$ cat config.mk
export PLATFORM = asap7
export DESIGN_NAME = sata_cmd_sequencer
export DESIGN_NICKNAME = d
export VERILOG_FILES = /design/src/rtl/sata_cmd_sequencer.sv
export SDC_FILE = /design/constraint.sdc
export NUM_CORES = 1
export LEC_CHECK = 0
export BUFFER_PORTS_ARGS = -buffer_cell BUFx2_ASAP7_75t_R
export CAP_MARGIN = 10
export CORE_ASPECT_RATIO = 1.75
export CORE_MARGIN = 0.75
export CORE_UTILIZATION = 38
export CORNER = BC
export CTS_CLUSTER_DIAMETER = 50
export DETAILED_ROUTE_END_ITERATION = 6
export GPL_TIMING_DRIVEN = 1
export HOLD_SLACK_MARGIN = 3.0
export MAX_ROUTING_LAYER = M5
export SYNTH_ARGS = -nofsm -noshare
export SYNTH_HDL_FRONTEND = slang
export SYNTH_SLANG_ARGS = --single-unit
$ cat constraint.sdc
# times in ps, capacitances in fF
create_clock -name clk -period 702 [get_ports clk]
set_input_delay 140.4 -clock clk [delete_from_list [all_inputs] [get_ports clk]]
set_output_delay 140.4 -clock clk [all_outputs]
set_load 2 [all_outputs]
$ cat src/rtl/sata_cmd_sequencer.sv
// Command-layer sequencer: queues application requests and issues them to the transport
// layer one at a time, with bounded retry on done_bad, a WAIT timeout and a result strobe.
module sata_cmd_sequencer #(
    parameter int unsigned QDEPTH_LOG2 = 2,
    parameter int unsigned TIMEOUT     = 20'd1000000,
    parameter int unsigned MAX_RETRY   = 2
) (
    input  logic                   clk,
    input  logic                   rst,
    input  logic                   req_val,
    input  logic [2:0]             req_type,
    input  logic [3:0]             req_port,
    output logic                   req_ready,
    output logic [QDEPTH_LOG2:0]   queue_level,
    input  logic                   abort,
    output logic [2:0]             cmd_type,
    output logic [3:0]             cmd_port,
    output logic                   cmd_val,
    input  logic                   cmd_busy,
    input  logic                   cmd_done_good,
    input  logic                   cmd_done_bad,
    output logic                   res_val,
    output logic [2:0]             res_type,
    output logic [3:0]             res_port,
    output logic [1:0]             res_code,
    output logic [1:0]             res_retries
);

    localparam int unsigned    DEPTH   = 1 << QDEPTH_LOG2;
    localparam int unsigned    PW      = QDEPTH_LOG2 + 1;
    localparam int unsigned    RW      = (MAX_RETRY < 3) ? 2 : $clog2(MAX_RETRY + 1);
    localparam logic [19:0]    TLAST   = 20'(TIMEOUT - 1);
    localparam logic [RW-1:0]  RMAX    = RW'(MAX_RETRY);
    localparam logic [RW-1:0]  RSAT    = RW'(3);
    localparam logic [PW-1:0]  PTR_ONE = PW'(1);

    if (QDEPTH_LOG2 < 1) begin : g_bad_depth
        $error("QDEPTH_LOG2 must be at least 1");
    end
    if (TIMEOUT < 1 || (TIMEOUT - 1) >= (1 << 20)) begin : g_bad_timeout
        $error("TIMEOUT-1 must fit the 20-bit timer");
    end

    typedef enum logic [1:0] {S_IDLE, S_ISSUE, S_WAIT, S_REPORT} state_t;

    typedef struct packed {
        logic [2:0] typ;
        logic [3:0] port;
    } qent_t;

    qent_t          mem_q [DEPTH];
    logic [PW-1:0]  wr_ptr_q, wr_ptr_d, rd_ptr_q, rd_ptr_d;
    logic           full, empty, push, pop;
    qent_t          head;

    state_t         state_q;
    logic [19:0]    timer_q;
    logic [RW-1:0]  retry_cnt_q;
    logic           res_val_q;
    logic [2:0]     res_type_q;
    logic [3:0]     res_port_q;
    logic [1:0]     res_code_q, res_retries_q;
    logic           fin;
    logic [1:0]     fin_code;
    logic [1:0]     retry_sat;

    // Pointer difference is the fill level; its MSB alone marks full.
    assign queue_level = wr_ptr_q - rd_ptr_q;
    assign full        = queue_level[QDEPTH_LOG2];
    assign empty       = (wr_ptr_q == rd_ptr_q);
    assign req_ready   = ~full & ~abort;
    assign push        = req_val & req_ready;
    assign pop         = (state_q == S_REPORT) & ~abort;
    assign head        = mem_q[rd_ptr_q[QDEPTH_LOG2-1:0]];

    always_comb begin
        wr_ptr_d = wr_ptr_q;
        rd_ptr_d = rd_ptr_q;
        if (abort) begin
            wr_ptr_d = '0;
            rd_ptr_d = '0;
        end else begin
            if (push) wr_ptr_d = wr_ptr_q + PTR_ONE;
            if (pop)  rd_ptr_d = rd_ptr_q + PTR_ONE;
        end
    end

    always_ff @(posedge clk or posedge rst) begin
        if (rst) begin
            wr_ptr_q <= '0;
            rd_ptr_q <= '0;
            for (int i = 0; i < DEPTH; i++) mem_q[i] <= '0;
        end else begin
            wr_ptr_q <= wr_ptr_d;
            rd_ptr_q <= rd_ptr_d;
            if (push) mem_q[wr_ptr_q[QDEPTH_LOG2-1:0]] <= '{typ: req_type, port: req_port};
        end
    end

    assign cmd_type = head.typ;
    assign cmd_port = head.port;
    assign cmd_val  = (state_q == S_ISSUE) & ~cmd_busy & ~abort;
    assign res_val  = res_val_q & ~abort;

    // Command completion in WAIT: good beats bad beats timeout.
    always_comb begin
        fin      = 1'b0;
        fin_code = 2'b00;
        if (state_q == S_WAIT) begin
            if (cmd_done_good) begin
                fin = 1'b1;
            end else if (cmd_done_bad) begin
                if (retry_cnt_q >= RMAX) begin
                    fin      = 1'b1;
                    fin_code = 2'b01;
                end
            end else if (timer_q == TLAST) begin
                fin      = 1'b1;
                fin_code = 2'b10;
            end
        end
    end

    assign retry_sat = (retry_cnt_q > RSAT) ? 2'd3 : retry_cnt_q[1:0];

    always_ff @(posedge clk or posedge rst) begin
        if (rst) begin
            state_q       <= S_IDLE;
            timer_q       <= '0;
            retry_cnt_q   <= '0;
            res_val_q     <= 1'b0;
            res_type_q    <= '0;
            res_port_q    <= '0;
            res_code_q    <= '0;
            res_retries_q <= '0;
        end else begin
            res_val_q <= 1'b0;
            if (abort) begin
                state_q     <= S_IDLE;
                timer_q     <= '0;
                retry_cnt_q <= '0;
            end else begin
                case (state_q)
                    S_IDLE: begin
                        if (!empty) begin
                            state_q     <= S_ISSUE;
                            retry_cnt_q <= '0;
                        end
                    end
                    S_ISSUE: begin
                        if (cmd_val) begin
                            state_q <= S_WAIT;
                            timer_q <= '0;
                        end
                    end
                    S_WAIT: begin
                        timer_q <= timer_q + 20'd1;
                        if (fin) begin
                            state_q       <= S_REPORT;
                            res_val_q     <= 1'b1;
                            res_type_q    <= head.typ;
                            res_port_q    <= head.port;
                            res_code_q    <= fin_code;
                            res_retries_q <= retry_sat;
                        end else if (cmd_done_bad) begin
                            state_q     <= S_ISSUE;
                            retry_cnt_q <= retry_cnt_q + RW'(1);
                        end
                    end
                    S_REPORT: state_q <= S_IDLE;
                    default:  state_q <= S_IDLE;
                endcase
            end
        end
    end

    assign res_type    = res_type_q;
    assign res_port    = res_port_q;
    assign res_code    = res_code_q;
    assign res_retries = res_retries_q;

endmodule

==> run_results.csv, run 1 <==
group,metric,value,unit
setup_path,worstPathBufferInverterCount,1,
clocking,post_cts_hold_buffer_count,0,
timing,finalSetupViolCount,0,
setup_path,timing.critical_path.cells,"FAx1 -> XNOR2x2 -> NOR2x1 -> BUFx2",
drt,post_drt_via_cell_ratio,6.294,
drt,detailroute.wirelength.m3,649,µm
timing,finalHoldViolCount,0,
finish,multiInputGateArea,26.27,µm²
global_routing,gr-total-overflow,0,
synth,async_reset_ff_frac,1.000,
synth,yosys_warnings,1,
synth,synth_area,57.56,µm²
setup_path,worstRegToRegCells,5,
timing,setup_repair_after_global_routing_missed_its_margin,"false",
synth,synth_area_per_cell,0.1371,µm²
drt,route.m4.wl,49,µm
clocking,number_of_buffers_created_by_cts,9,
setup_path,path_delay_family,"flip-flops",
timing,setup_total_negative_slack,0,ps
setup_path,cp_data_required_time,562,ps
drt,m2Wirelength,400,µm
die,dieArea,192.1,µm²
place,post_dp_cell_area,64.53,µm²
power,p_per_area,7092,nW/µm²
global_routing,grt_usage,0.09851,
setup_path,slowest_delay,119,ps
setup_path,endpoint_kind,"output pin",
die,die_height,17.78,µm
power,power.leakage,30.95,nW
outcome,outcome,"finished clean",
synth,post-synth-top-count-cell,"DFFASRHQNx1_ASAP7_75t_R",
job,max_cap_viol_count,0,
place,placement.io_buffers,37,
synth,synth_top_cell_area_share,0.4610,
setup_path,criticalPathCategory,"flip-flop to output pin",
timing,fin_skew,3.577,ps
setup_path,critPathArrivalTime,288,ps
min_path,worst_hold_path.num_cells,1,
synth,synth-seq-cells,70,
synth,netlist-cell-type-count,32,
die,initial_core_util,0.3826,
timing,fin_crit,428.5,ps
synth,synth_commonest_cells,"DFFASRHQNx1_ASAP7_75t_R, INVx1_ASAP7_75t_R, OA21x2_ASAP7_75t_R",
setup_path,critical_path_cell_count,4,
die,num_rows,60,
synth,synth_area_leader_cell,"DFFASRHQNx1_ASAP7_75t_R",
clocking,cts_max_level,3,
power,report.power.total,0.4705,mW
synth,yosys-top-cells-area,"DFFASRHQNx1_ASAP7_75t_R, OA21x2_ASAP7_75t_R, NAND2x1_ASAP7_75t_R",
finish,post_synthesis_to_final_layout_area_growth,15.25,%
global_routing,first_global_vias,3810,
global_routing,grt_first_pass_wirelength,1843,µm
drt,route.detailed.wl_per_inst,1.795,µm
setup_path,crit_fanout,32,
clocking,maximum_buffer_depth_of_the_clock_tree,2,
timing,layout_worst_path_cycle_share,0.6104,
finish,n_antenna_cell,0,
clocking,worst_setup_hold_path_clk_slew,18,ps
power,vdd_ir_drop_max,1327,µV
global_routing,largest_net_degree_at_the_start_of_global_routing,71,
clocking,postCtsResizedCells,0,
finish,seq_area,26.54,µm²
synth,synth_cells,420,
min_path,min-delay-path-class,"flip-flop to flip-flop",
synth,yosys_most_used_dff,"DFFASRHQNx1_ASAP7_75t_R",
timing,worst_case_hold_slack,45.79,ps
drt,route.final.wire_length,1136,µm
clocking,worst_skew_pair_later_pin_latency,47,ps
timing,slew_headroom,0.2171,
clocking,clock-sinks,70,
timing,timing.fmax,2334,MHz
timing,drv_slew,0,
finish,fill_cells,828,
drt,detail_route.drc_violations,0,
finish,final_cell_area,66.34,µm²
clocking,tritoncts,"built",
die,core_area,150.5,µm²
clocking,clk_root_buffer_cell,"BUFx4_ASAP7_75t_R",
synth,yosysSeqAreaShare,0.4610,
drt,detail-route-antenna-nets,0,
die,die_x,10.80,µm
finish,design.final.nets,523,
setup_path,critical_path.startpoint_type,"flip-flop",
drt,drtPass1Iterations,4,
die,top_level_ports,38,
drt,vias,3984,
setup_path,critPathSlowestCell,"DFFASRHQNx1_ASAP7_75t_R",
place,gp_congestion,0.6530,
finish,layout_cell_share_with_drive_strength_beyond_1,0.2573,
timing,worstMarginPinSlew,250.5,ps
clocking,cts_setup_buffers,0,
place,hpwl,819.6,µm
drt,drt_iter0_markers,66,
==> per-stage QoR <==
step	instances	utilization	worst slack (ps)
after global placement	617	0.4289	274.1
final	633	0.4409	273.5
after CTS	633	0.4409	270.4
after detailed placement	617	0.4289	268.7
after floorplan	489	-	362.8
after global routing	633	0.4409	260.6
==> registers in the layout, summed over array words and instances (netlist names), 3 cells and up <==
| register | flops |
|---|---|
| wr_ptr_q | 3 |
| mem_q | 28 |
| res_port | 4 |
| res_type | 3 |
| timer_q | 20 |
| rd_ptr_q | 3 |
==> layout by cell type (no fill, tap or decap), drive strengths merged <==
master,n
AO221,1
NOR3,2
XOR2,2
AND3,10
OAI22,1
OR5,8
OA21,46
BUF,51
INV,58
AO22,3
TIEHI,70
OR4,11
OR3,21
NAND2,44
AND5,5
XNOR2,4
DFFASRHQN,70
AO21,35
AND4,6
FA,1
AOI22,1
AO32,4
OAI21,11
OR2,6
AND2,8
OA211,8
NOR2,22
AOI21,4
==> per-layer routing <==
layer | vias to the layer above | track usage | part of all wire
M5 | 0 | 0.02632 | 0.033
M7 | - | - | 0
M2 | 2276 | 0.1534 | 0.35
M3 | 150 | 0.1705 | 0.57
M6 | 0 | - | 0
M1 | 1524 | - | -
M4 | 34 | 0.01413 | 0.043
==> report_power, final <==
group,switching (mW),total (mW),internal (mW)
Clock,0.0538,0.112,0.0580
Sequential,0.0272,0.197,0.169
Combinational,0.0755,0.162,0.0865
==> worst paths after layout <==
| path | start | to | slack [ps] |
|---|---|---|---|
| hold reg to reg | timer_q[2] | timer_q[2] | 46 |
| max in group asynchronous | rst | mem_q[16] | 509 |
| setup reg to reg | rd_ptr_q[1] | wr_ptr_q[2] | 351 |
| setup / recovery | rd_ptr_q[1] | req_ready | 273 |
| hold / removal | timer_q[2] | timer_q[2] | 46 |
| min in group asynchronous | rst | timer_q[1] | 134 |
==> cell families after synthesis <==
group                      after synthesis  synth area share
DFF                                     70            0.4610
other                                    1         0.0007599
xor gates and xnor gates                 6           0.01672
AOI/OAI and AO/OA                      114            0.2039
and+or+nand+nor                        143            0.2323
adders and majority gates                1          0.003546
buffers and inverters                   85           0.08181
==> worst register-to-register path, stage by stage (launching register included) <==
cell and delay, ps:
DFFASRHQNx1_ASAP7_75t_R 119, FAx1_ASAP7_75t_R 52, XNOR2x2_ASAP7_75t_R 41, OR5x1_ASAP7_75t_R 74, XOR2x2_ASAP7_75t_R 40, AND2x2_ASAP7_75t_R 14
==> final cells by class <==
class	count	share of cell area
Clock inverter	2	0.002418
Sequential cell	70	0.4000
Clock buffer	14	0.02484
Inverter	56	0.03714
Timing Repair Buffer	37	0.04066
Tap cell	120	0.05275
Tie cell	70	0.04615
Multi-Input combinational cell	264	0.3960
(Power assumes the default switching activity.)
==> run 2, diff against run 1 <==
==> constraint.sdc (replaced) <==
# times in ps, capacitances in fF
create_clock -name clk -period 375 [get_ports clk]
set_input_delay 75 -clock clk [delete_from_list [all_inputs] [get_ports clk]]
set_output_delay 75 -clock clk [all_outputs]
set_load 2 [all_outputs]
==> run 2 against run 1 <==
  * Sequential share of layout area down 0.23 points
  * Sequential power increased by 86%
  * Core utilization grew 0.25 points
  * Worst setup slack got worse by 220 ps
  * Flip-flop and latch count unchanged
  * Non-clock buffer count up 5
  * Via count rose by 2.8%
  * Worst hold slack got worse by 2.5 ps
  * Global-route usage increased by 0.30 points
  * Critical path type unchanged
  * Largest power group unchanged
==> run_results.csv, run 2 (synthesized netlist as in run 1, its figures left out) <==
group,metric,value,unit
timing,fin_skew,2.873,ps
setup_path,criticalPathCategory,"flip-flop to output pin",
drt,highest_layer,"M5",
place,gp_congestion,0.5516,
timing,setup_total_negative_slack,0,ps
setup_path,worstRegToRegCells,7,
finish,registers.top_by_ff_count,"mem_q",
setup_path,crit_fanout,10,
global_routing,first_global_vias,3909,
timing,fin_crit,326.2,ps
drt,drt_iter0_markers,61,
clocking,worst_setup_hold_path_clk_slew,18,ps
finish,post_synthesis_to_final_layout_area_growth,15.91,%
timing,slew_headroom,0.5744,
timing,worst_case_hold_slack,43.32,ps
clocking,clock-sinks,70,
min_path,worst_hold_path.num_cells,2,
outcome,outcome,"finished clean",
clocking,postCtsResizedCells,0,
finish,n_antenna_cell,0,
drt,route.final.wire_length,1162,µm
drt,detail_route.drc_violations,0,
place,hpwl,869.8,µm
job,max_cap_viol_count,0,
setup_path,critPathArrivalTime,251,ps
clocking,clk_root_buffer_cell,"BUFx4_ASAP7_75t_R",
min_path,min-delay-path-class,"primary input to flip-flop",
global_routing,largest_net_degree_at_the_start_of_global_routing,38,
drt,m2Wirelength,390,µm
drt,route.m4.wl,64,µm
clocking,worst_skew_pair_later_pin_latency,47,ps
die,num_rows,60,
clocking,number_of_buffers_created_by_cts,9,
global_routing,gr-total-overflow,0,
die,dieArea,192.1,µm²
global_routing,grt_first_pass_wirelength,1883,µm
finish,design.final.nets,528,
clocking,cts_setup_buffers,0,
clocking,tritoncts,"built",
setup_path,endpoint_kind,"output pin",
global_routing,grt_usage,0.1015,
clocking,maximum_buffer_depth_of_the_clock_tree,2,
drt,drtPass1Iterations,4,
finish,fill_cells,817,
clocking,cts_max_level,3,
timing,finalHoldViolCount,0,
drt,vias,4097,
timing,finalSetupViolCount,0,
setup_path,critical_path.startpoint_type,"flip-flop",
die,top_level_ports,38,
power,power.leakage,31.49,nW
drt,post_drt_via_cell_ratio,6.422,
finish,largest_reg_flops,28,
timing,worstMarginPinSlew,136.2,ps
timing,timing.fmax,3066,MHz
place,placement.io_buffers,37,
clocking,post_cts_hold_buffer_count,0,
timing,drv_slew,0,
drt,detailroute.wirelength.m3,676,µm
die,core_area,150.5,µm²
die,die_height,17.78,µm
timing,layout_worst_path_cycle_share,0.8699,
setup_path,cp_data_required_time,300,ps
power,vdd_ir_drop_max,2601,µV
finish,final_cell_mix,"DFFASRHQNx1_ASAP7_75t_R, TIEHIx1_ASAP7_75t_R, INVx1_ASAP7_75t_R",
drt,detail-route-antenna-nets,0,
drt,route.detailed.wl_per_inst,1.821,µm
finish,layout_cell_share_with_drive_strength_beyond_1,0.2645,
die,initial_core_util,0.3826,
die,die_x,10.80,µm
power,p_per_area,13080,nW/µm²
timing,setup_repair_after_global_routing_missed_its_margin,"false",
==> run 2: power by group <==
part           internal [mW]  switching [mW]  leakage, nW  total, mW
clock network         0.0860           0.113         1.32      0.199
registers              0.316          0.0499         7.91      0.366
logic                  0.163           0.145         22.3      0.308
==> run 2: worst paths after layout <==
| check | startpoint | endpoint | slack, ps |
|---|---|---|---|
| max | rd_ptr_q[0] | req_ready | 49 |
| min | cmd_busy | state_q[0] | 43 |
| max reg2reg | rd_ptr_q[0] | wr_ptr_q[2] | 61 |
| min reg2reg | timer_q[2] | timer_q[2] | 46 |
| max in group asynchronous | rst | res_code[1] | 250 |
| min in group asynchronous | rst | wr_ptr_q[0] | 50 |
==> run 2: final cells by class <==
| class | instances | area [µm²] | share of cell area |
|---|---|---|---|
| Sequential cell | 70 | 26.54 | 0.3977 |
| Multi-Input combinational cell | 264 | 26.27 | 0.3938 |
| Tap cell | 120 | 3.499 | 0.05245 |
| Timing Repair Buffer | 42 | 3.193 | 0.04786 |
| Tie cell | 70 | 3.062 | 0.04589 |
| Inverter | 56 | 2.464 | 0.03693 |
| Clock buffer | 10 | 1.152 | 0.01726 |
| Clock inverter | 6 | 0.5395 | 0.008086 |
==> run 2: stage by stage <==
step,cells,instance area (µm²),power [mW],util,worst slack (ps)
6_report,638,66.72,0.8724,0.4434,48.80
5_1_grt,638,66.72,0.9026,0.4434,36.75
4_1_cts,638,66.72,0.8768,0.4434,47.83
3_5_place_dp,622,65.03,0.6810,0.4322,64.75
3_3_place_gp,622,65.03,0.6795,0.4322,67.51
2_1_floorplan,489,60.58,0.6183,-,106.2
==> run 2: routing by layer <==
metal / track usage / up-vias
M4: 0.01892 / 33
M2: 0.1559 / 2378
M7: - / -
M6: - / 0
M1: - / 1534
M3: 0.1767 / 152
M5: 0.02358 / 0
==> run 2: critical path: stages (launching register included) <==
cell,delay [ps]
DFFASRHQNx1_ASAP7_75t_R,67
INVx1_ASAP7_75t_R,37
NAND2x1_ASAP7_75t_R,13
FAx1_ASAP7_75t_R,20
XNOR2x2_ASAP7_75t_R,37
NOR2x1_ASAP7_75t_R,12
BUFx2_ASAP7_75t_R,17
==> run 3, diff against run 2 <==
--- a/config.mk
+++ b/config.mk
@@ -5,8 +5,11 @@
 export SDC_FILE = /design/constraint.sdc
 export NUM_CORES = 1
 export LEC_CHECK = 0
+export ABC_AREA = 1
 export BUFFER_PORTS_ARGS = -buffer_cell BUFx2_ASAP7_75t_R
 export CAP_MARGIN = 10
+export CELL_PAD_IN_SITES_DETAIL_PLACEMENT = 0
+export CELL_PAD_IN_SITES_GLOBAL_PLACEMENT = 1
 export CORE_ASPECT_RATIO = 1.75
 export CORE_MARGIN = 0.75
 export CORE_UTILIZATION = 38
@@ -16,6 +19,7 @@
 export GPL_TIMING_DRIVEN = 1
 export HOLD_SLACK_MARGIN = 3.0
 export MAX_ROUTING_LAYER = M5
+export PLACE_DENSITY_LB_ADDON = 0.1
 export SYNTH_ARGS = -nofsm -noshare
 export SYNTH_HDL_FRONTEND = slang
 export SYNTH_SLANG_ARGS = --single-unit
==> run 3 against run 2 <==
  * Total power increased by 3.2%
  * Clock skew increased by 0.65 ps
  * Routed wire length increased by 6.7%
  * Critical path type unchanged
  * Largest cell class is now multi-input gates
==> run_results.csv, run 3 <==
group,metric,value,unit
synth,synth_commonest_cells,"NOR2x1_ASAP7_75t_R, INVx1_ASAP7_75t_R, DFFASRHQNx1_ASAP7_75t_R",
finish,final_cell_mix,"NOR2x1_ASAP7_75t_R, INVx1_ASAP7_75t_R, DFFASRHQNx1_ASAP7_75t_R, TIEHIx1_ASAP7_75t_R, NAND2x1_ASAP7_75t_R",
drt,route.detailed.wl_per_inst,1.754,µm
setup_path,criticalPathCategory,"flip-flop to output pin",
synth,synth_top_cell_area_share,0.4240,
min_path,min-delay-path-class,"flip-flop to flip-flop",
finish,layout_commonest_cell,"NOR2x1_ASAP7_75t_R",
synth,synth_area_per_cell,0.1329,µm²
setup_path,worstRegToRegCells,11,
power,report.power.total,0.9003,mW
finish,layout_cell_share_with_drive_strength_beyond_1,0.1664,
die,dieArea,206.9,µm²
setup_path,endpoint_kind,"output pin",
die,die_height,18.48,µm
timing,worstMarginPinSlew,173.4,ps
drt,m2Wirelength,434,µm
clocking,clk_root_buffer_cell,"BUFx4_ASAP7_75t_R",
die,num_rows,62,
timing,worst_case_hold_slack,37.64,ps
synth,netlist-cell-type-count,32,
power,p_per_area,12450,nW/µm²
power,vdd_ir_drop_max,3355,µV
synth,synth-seq-cells,70,
global_routing,gr-total-overflow,0,
drt,detailroute.wirelength.m3,722,µm
synth,async_reset_ff_frac,1.000,
global_routing,first_global_vias,4090,
finish,fill_cells,903,
die,top_level_ports,38,
finish,registers.top_by_ff_count,"mem_q",
timing,finalHoldViolCount,0,
drt,detail_route.drc_violations,0,
timing,fin_ws,66.60,ps
setup_path,worst-r2r-setup-slack,70,ps
die,initial_core_util,0.3867,
synth,yosys-top-cells-area,"DFFASRHQNx1_ASAP7_75t_R, NOR2x1_ASAP7_75t_R, NAND2x1_ASAP7_75t_R",
finish,largest_reg_flops,28,
drt,post_drt_via_cell_ratio,5.849,
drt,vias,4135,
setup_path,timing.rr.end,"mem_q[24]",
finish,post_layout_instance_count_excluding_filler_cells,707,
die,die_x,11.20,µm
drt,route.m4.wl,49,µm
timing,slew_headroom,0.4581,
min_path,timing.hold.worst_endpoint,"res_code[1]",
setup_path,critPathArrivalTime,233,ps
place,placement.io_buffers,37,
setup_path,timing.rr.start,"rd_ptr_q[0]",
clocking,postCtsResizedCells,0,
timing,timing.fmax,3243,MHz
timing,layout_worst_path_cycle_share,0.8224,
timing,drv_slew,0,
setup_path,cp_data_required_time,300,ps
drt,drtPass1Iterations,2,
timing,setup_repair_after_global_routing_missed_its_margin,"false",
place,placedCellCount,691,
global_routing,largest_net_degree_at_the_start_of_global_routing,71,
place,hpwl,932.4,µm
setup_path,crit_fanout,10,
min_path,holdCritStartpoint,"res_code[1]",
synth,synth_area,62.58,µm²
synth,synth_area_leader_cell,"DFFASRHQNx1_ASAP7_75t_R",
synth,yosys_most_used_dff,"DFFASRHQNx1_ASAP7_75t_R",
finish,design.final.nets,593,
finish,multiInputGateArea,30.73,µm²
synth,post-synth-top-count-cell,"NOR2x1_ASAP7_75t_R",
synth,yosys_warnings,1,
timing,fin_crit,308.4,ps
clocking,cts_setup_buffers,0,
clocking,tritoncts,"built",
clocking,number_of_buffers_created_by_cts,9,
outcome,outcome,"finished clean",
place,post_dp_cell_area,70.61,µm²
clocking,worst_skew_pair_later_pin_latency,48,ps
drt,drt_iter0_markers,67,
clocking,maximum_buffer_depth_of_the_clock_tree,2,
finish,seq_area,26.54,µm²
finish,final_cell_area,72.32,µm²
finish,post_synthesis_to_final_layout_area_growth,15.56,%
drt,route.final.wire_length,1240,µm
clocking,clock-sinks,70,
drt,detail-route-antenna-nets,0,
timing,finalSetupViolCount,0,
place,dpl_worst_slack,83.13,ps
synth,synth_cells,471,
die,core_area,161.8,µm²
clocking,cts_max_level,3,
place,gp_congestion,0.5940,
timing,setup_total_negative_slack,0,ps
min_path,worst_hold_path.num_cells,1,
clocking,worst_setup_hold_path_clk_slew,18,ps
setup_path,critical_path.startpoint_type,"flip-flop",
finish,n_antenna_cell,0,
timing,fin_skew,3.523,ps
global_routing,grt_first_pass_wirelength,2032,µm
clocking,post_cts_hold_buffer_count,0,
global_routing,grt_usage,0.1026,
job,max_cap_viol_count,0,
finish,fin_util,0.4469,
synth,yosysSeqAreaShare,0.4240,
power,power.leakage,32.11,nW
## run 3: changes by cell type in the layout (fill, tap and decap cells not counted), moves of 4 or more
cell and delta:
OR5x1_ASAP7_75t_R -8, OA21x2_ASAP7_75t_R -36, NAND2x1_ASAP7_75t_R +5, OA211x2_ASAP7_75t_R -8, OAI21x1_ASAP7_75t_R +14, AOI21x1_ASAP7_75t_R +31, OR3x1_ASAP7_75t_R -17, OAI22x1_ASAP7_75t_R +8
OR4x1_ASAP7_75t_R -7, INVx1_ASAP7_75t_R +17, AND5x1_ASAP7_75t_R -5, AO21x1_ASAP7_75t_R +4, NOR2x1_ASAP7_75t_R +68
## run 3: area by class of cell
type / instances / area share
Sequential cell: 70 / 0.3669
Multi-Input combinational cell: 308 / 0.4250
Clock inverter: 5 / 0.005242
Tie cell: 70 / 0.04234
Timing Repair Buffer: 44 / 0.04577
Clock buffer: 11 / 0.01835
Inverter: 75 / 0.04637
Tap cell: 124 / 0.05000
## run 3: per-layer routing
| layer | vias to the layer above | share of wire | GRT usage |
|---|---|---|---|
| M7 | - | 0 | - |
| M6 | 0 | 0 | - |
| M5 | 0 | 0.027 | 0.02631 |
| M4 | 34 | 0.040 | 0.01657 |
| M3 | 133 | 0.58 | 0.1863 |
| M2 | 2337 | 0.35 | 0.1486 |
| M1 | 1631 | - | - |
## run 3: worst max path at each step
stage | start | endpoint | slack, ps
3_3_place_gp | rd_ptr_q[0] | mem_q[16] | 84
2_1_floorplan | rd_ptr_q[0] | mem_q[14] | 101
5_1_grt | rd_ptr_q[1] | cmd_port[3] | 53
3_5_place_dp | abort | state_q[1] | 83
6_report | rd_ptr_q[1] | cmd_port[1] | 67
4_1_cts | rd_ptr_q[1] | cmd_port[1] | 60
## run 3: power by group
part | total (mW) | internal [mW] | switching, mW
logic | 0.324 | 0.129 | 0.194
registers | 0.372 | 0.320 | 0.0518
clock network | 0.205 | 0.0941 | 0.111
total | 0.900 | 0.543 | 0.357
## run 3: worst max-delay path, stage by stage, from the launching register on
cell and delay (ps):
DFFASRHQNx1_ASAP7_75t_R 72, INVx1_ASAP7_75t_R 39, AO21x1_ASAP7_75t_R 23, AO21x1_ASAP7_75t_R 17
NAND2x1_ASAP7_75t_R 14, BUFx2_ASAP7_75t_R 19
## run 3: cells by family (layout without fill, tap and decap cells)
kind of cell,count (synthesis),after routing,share of synthesized area
AOI/OAI and AO/OA,123,123,0.2148
xor gates and xnor gates,6,6,0.01561
adders and majority gates,1,1,0.003262
buffers and inverters,92,135,0.08411
DFF,70,70,0.4240
other,1,70,0.0006990
and+or+nand+nor,178,178,0.2575
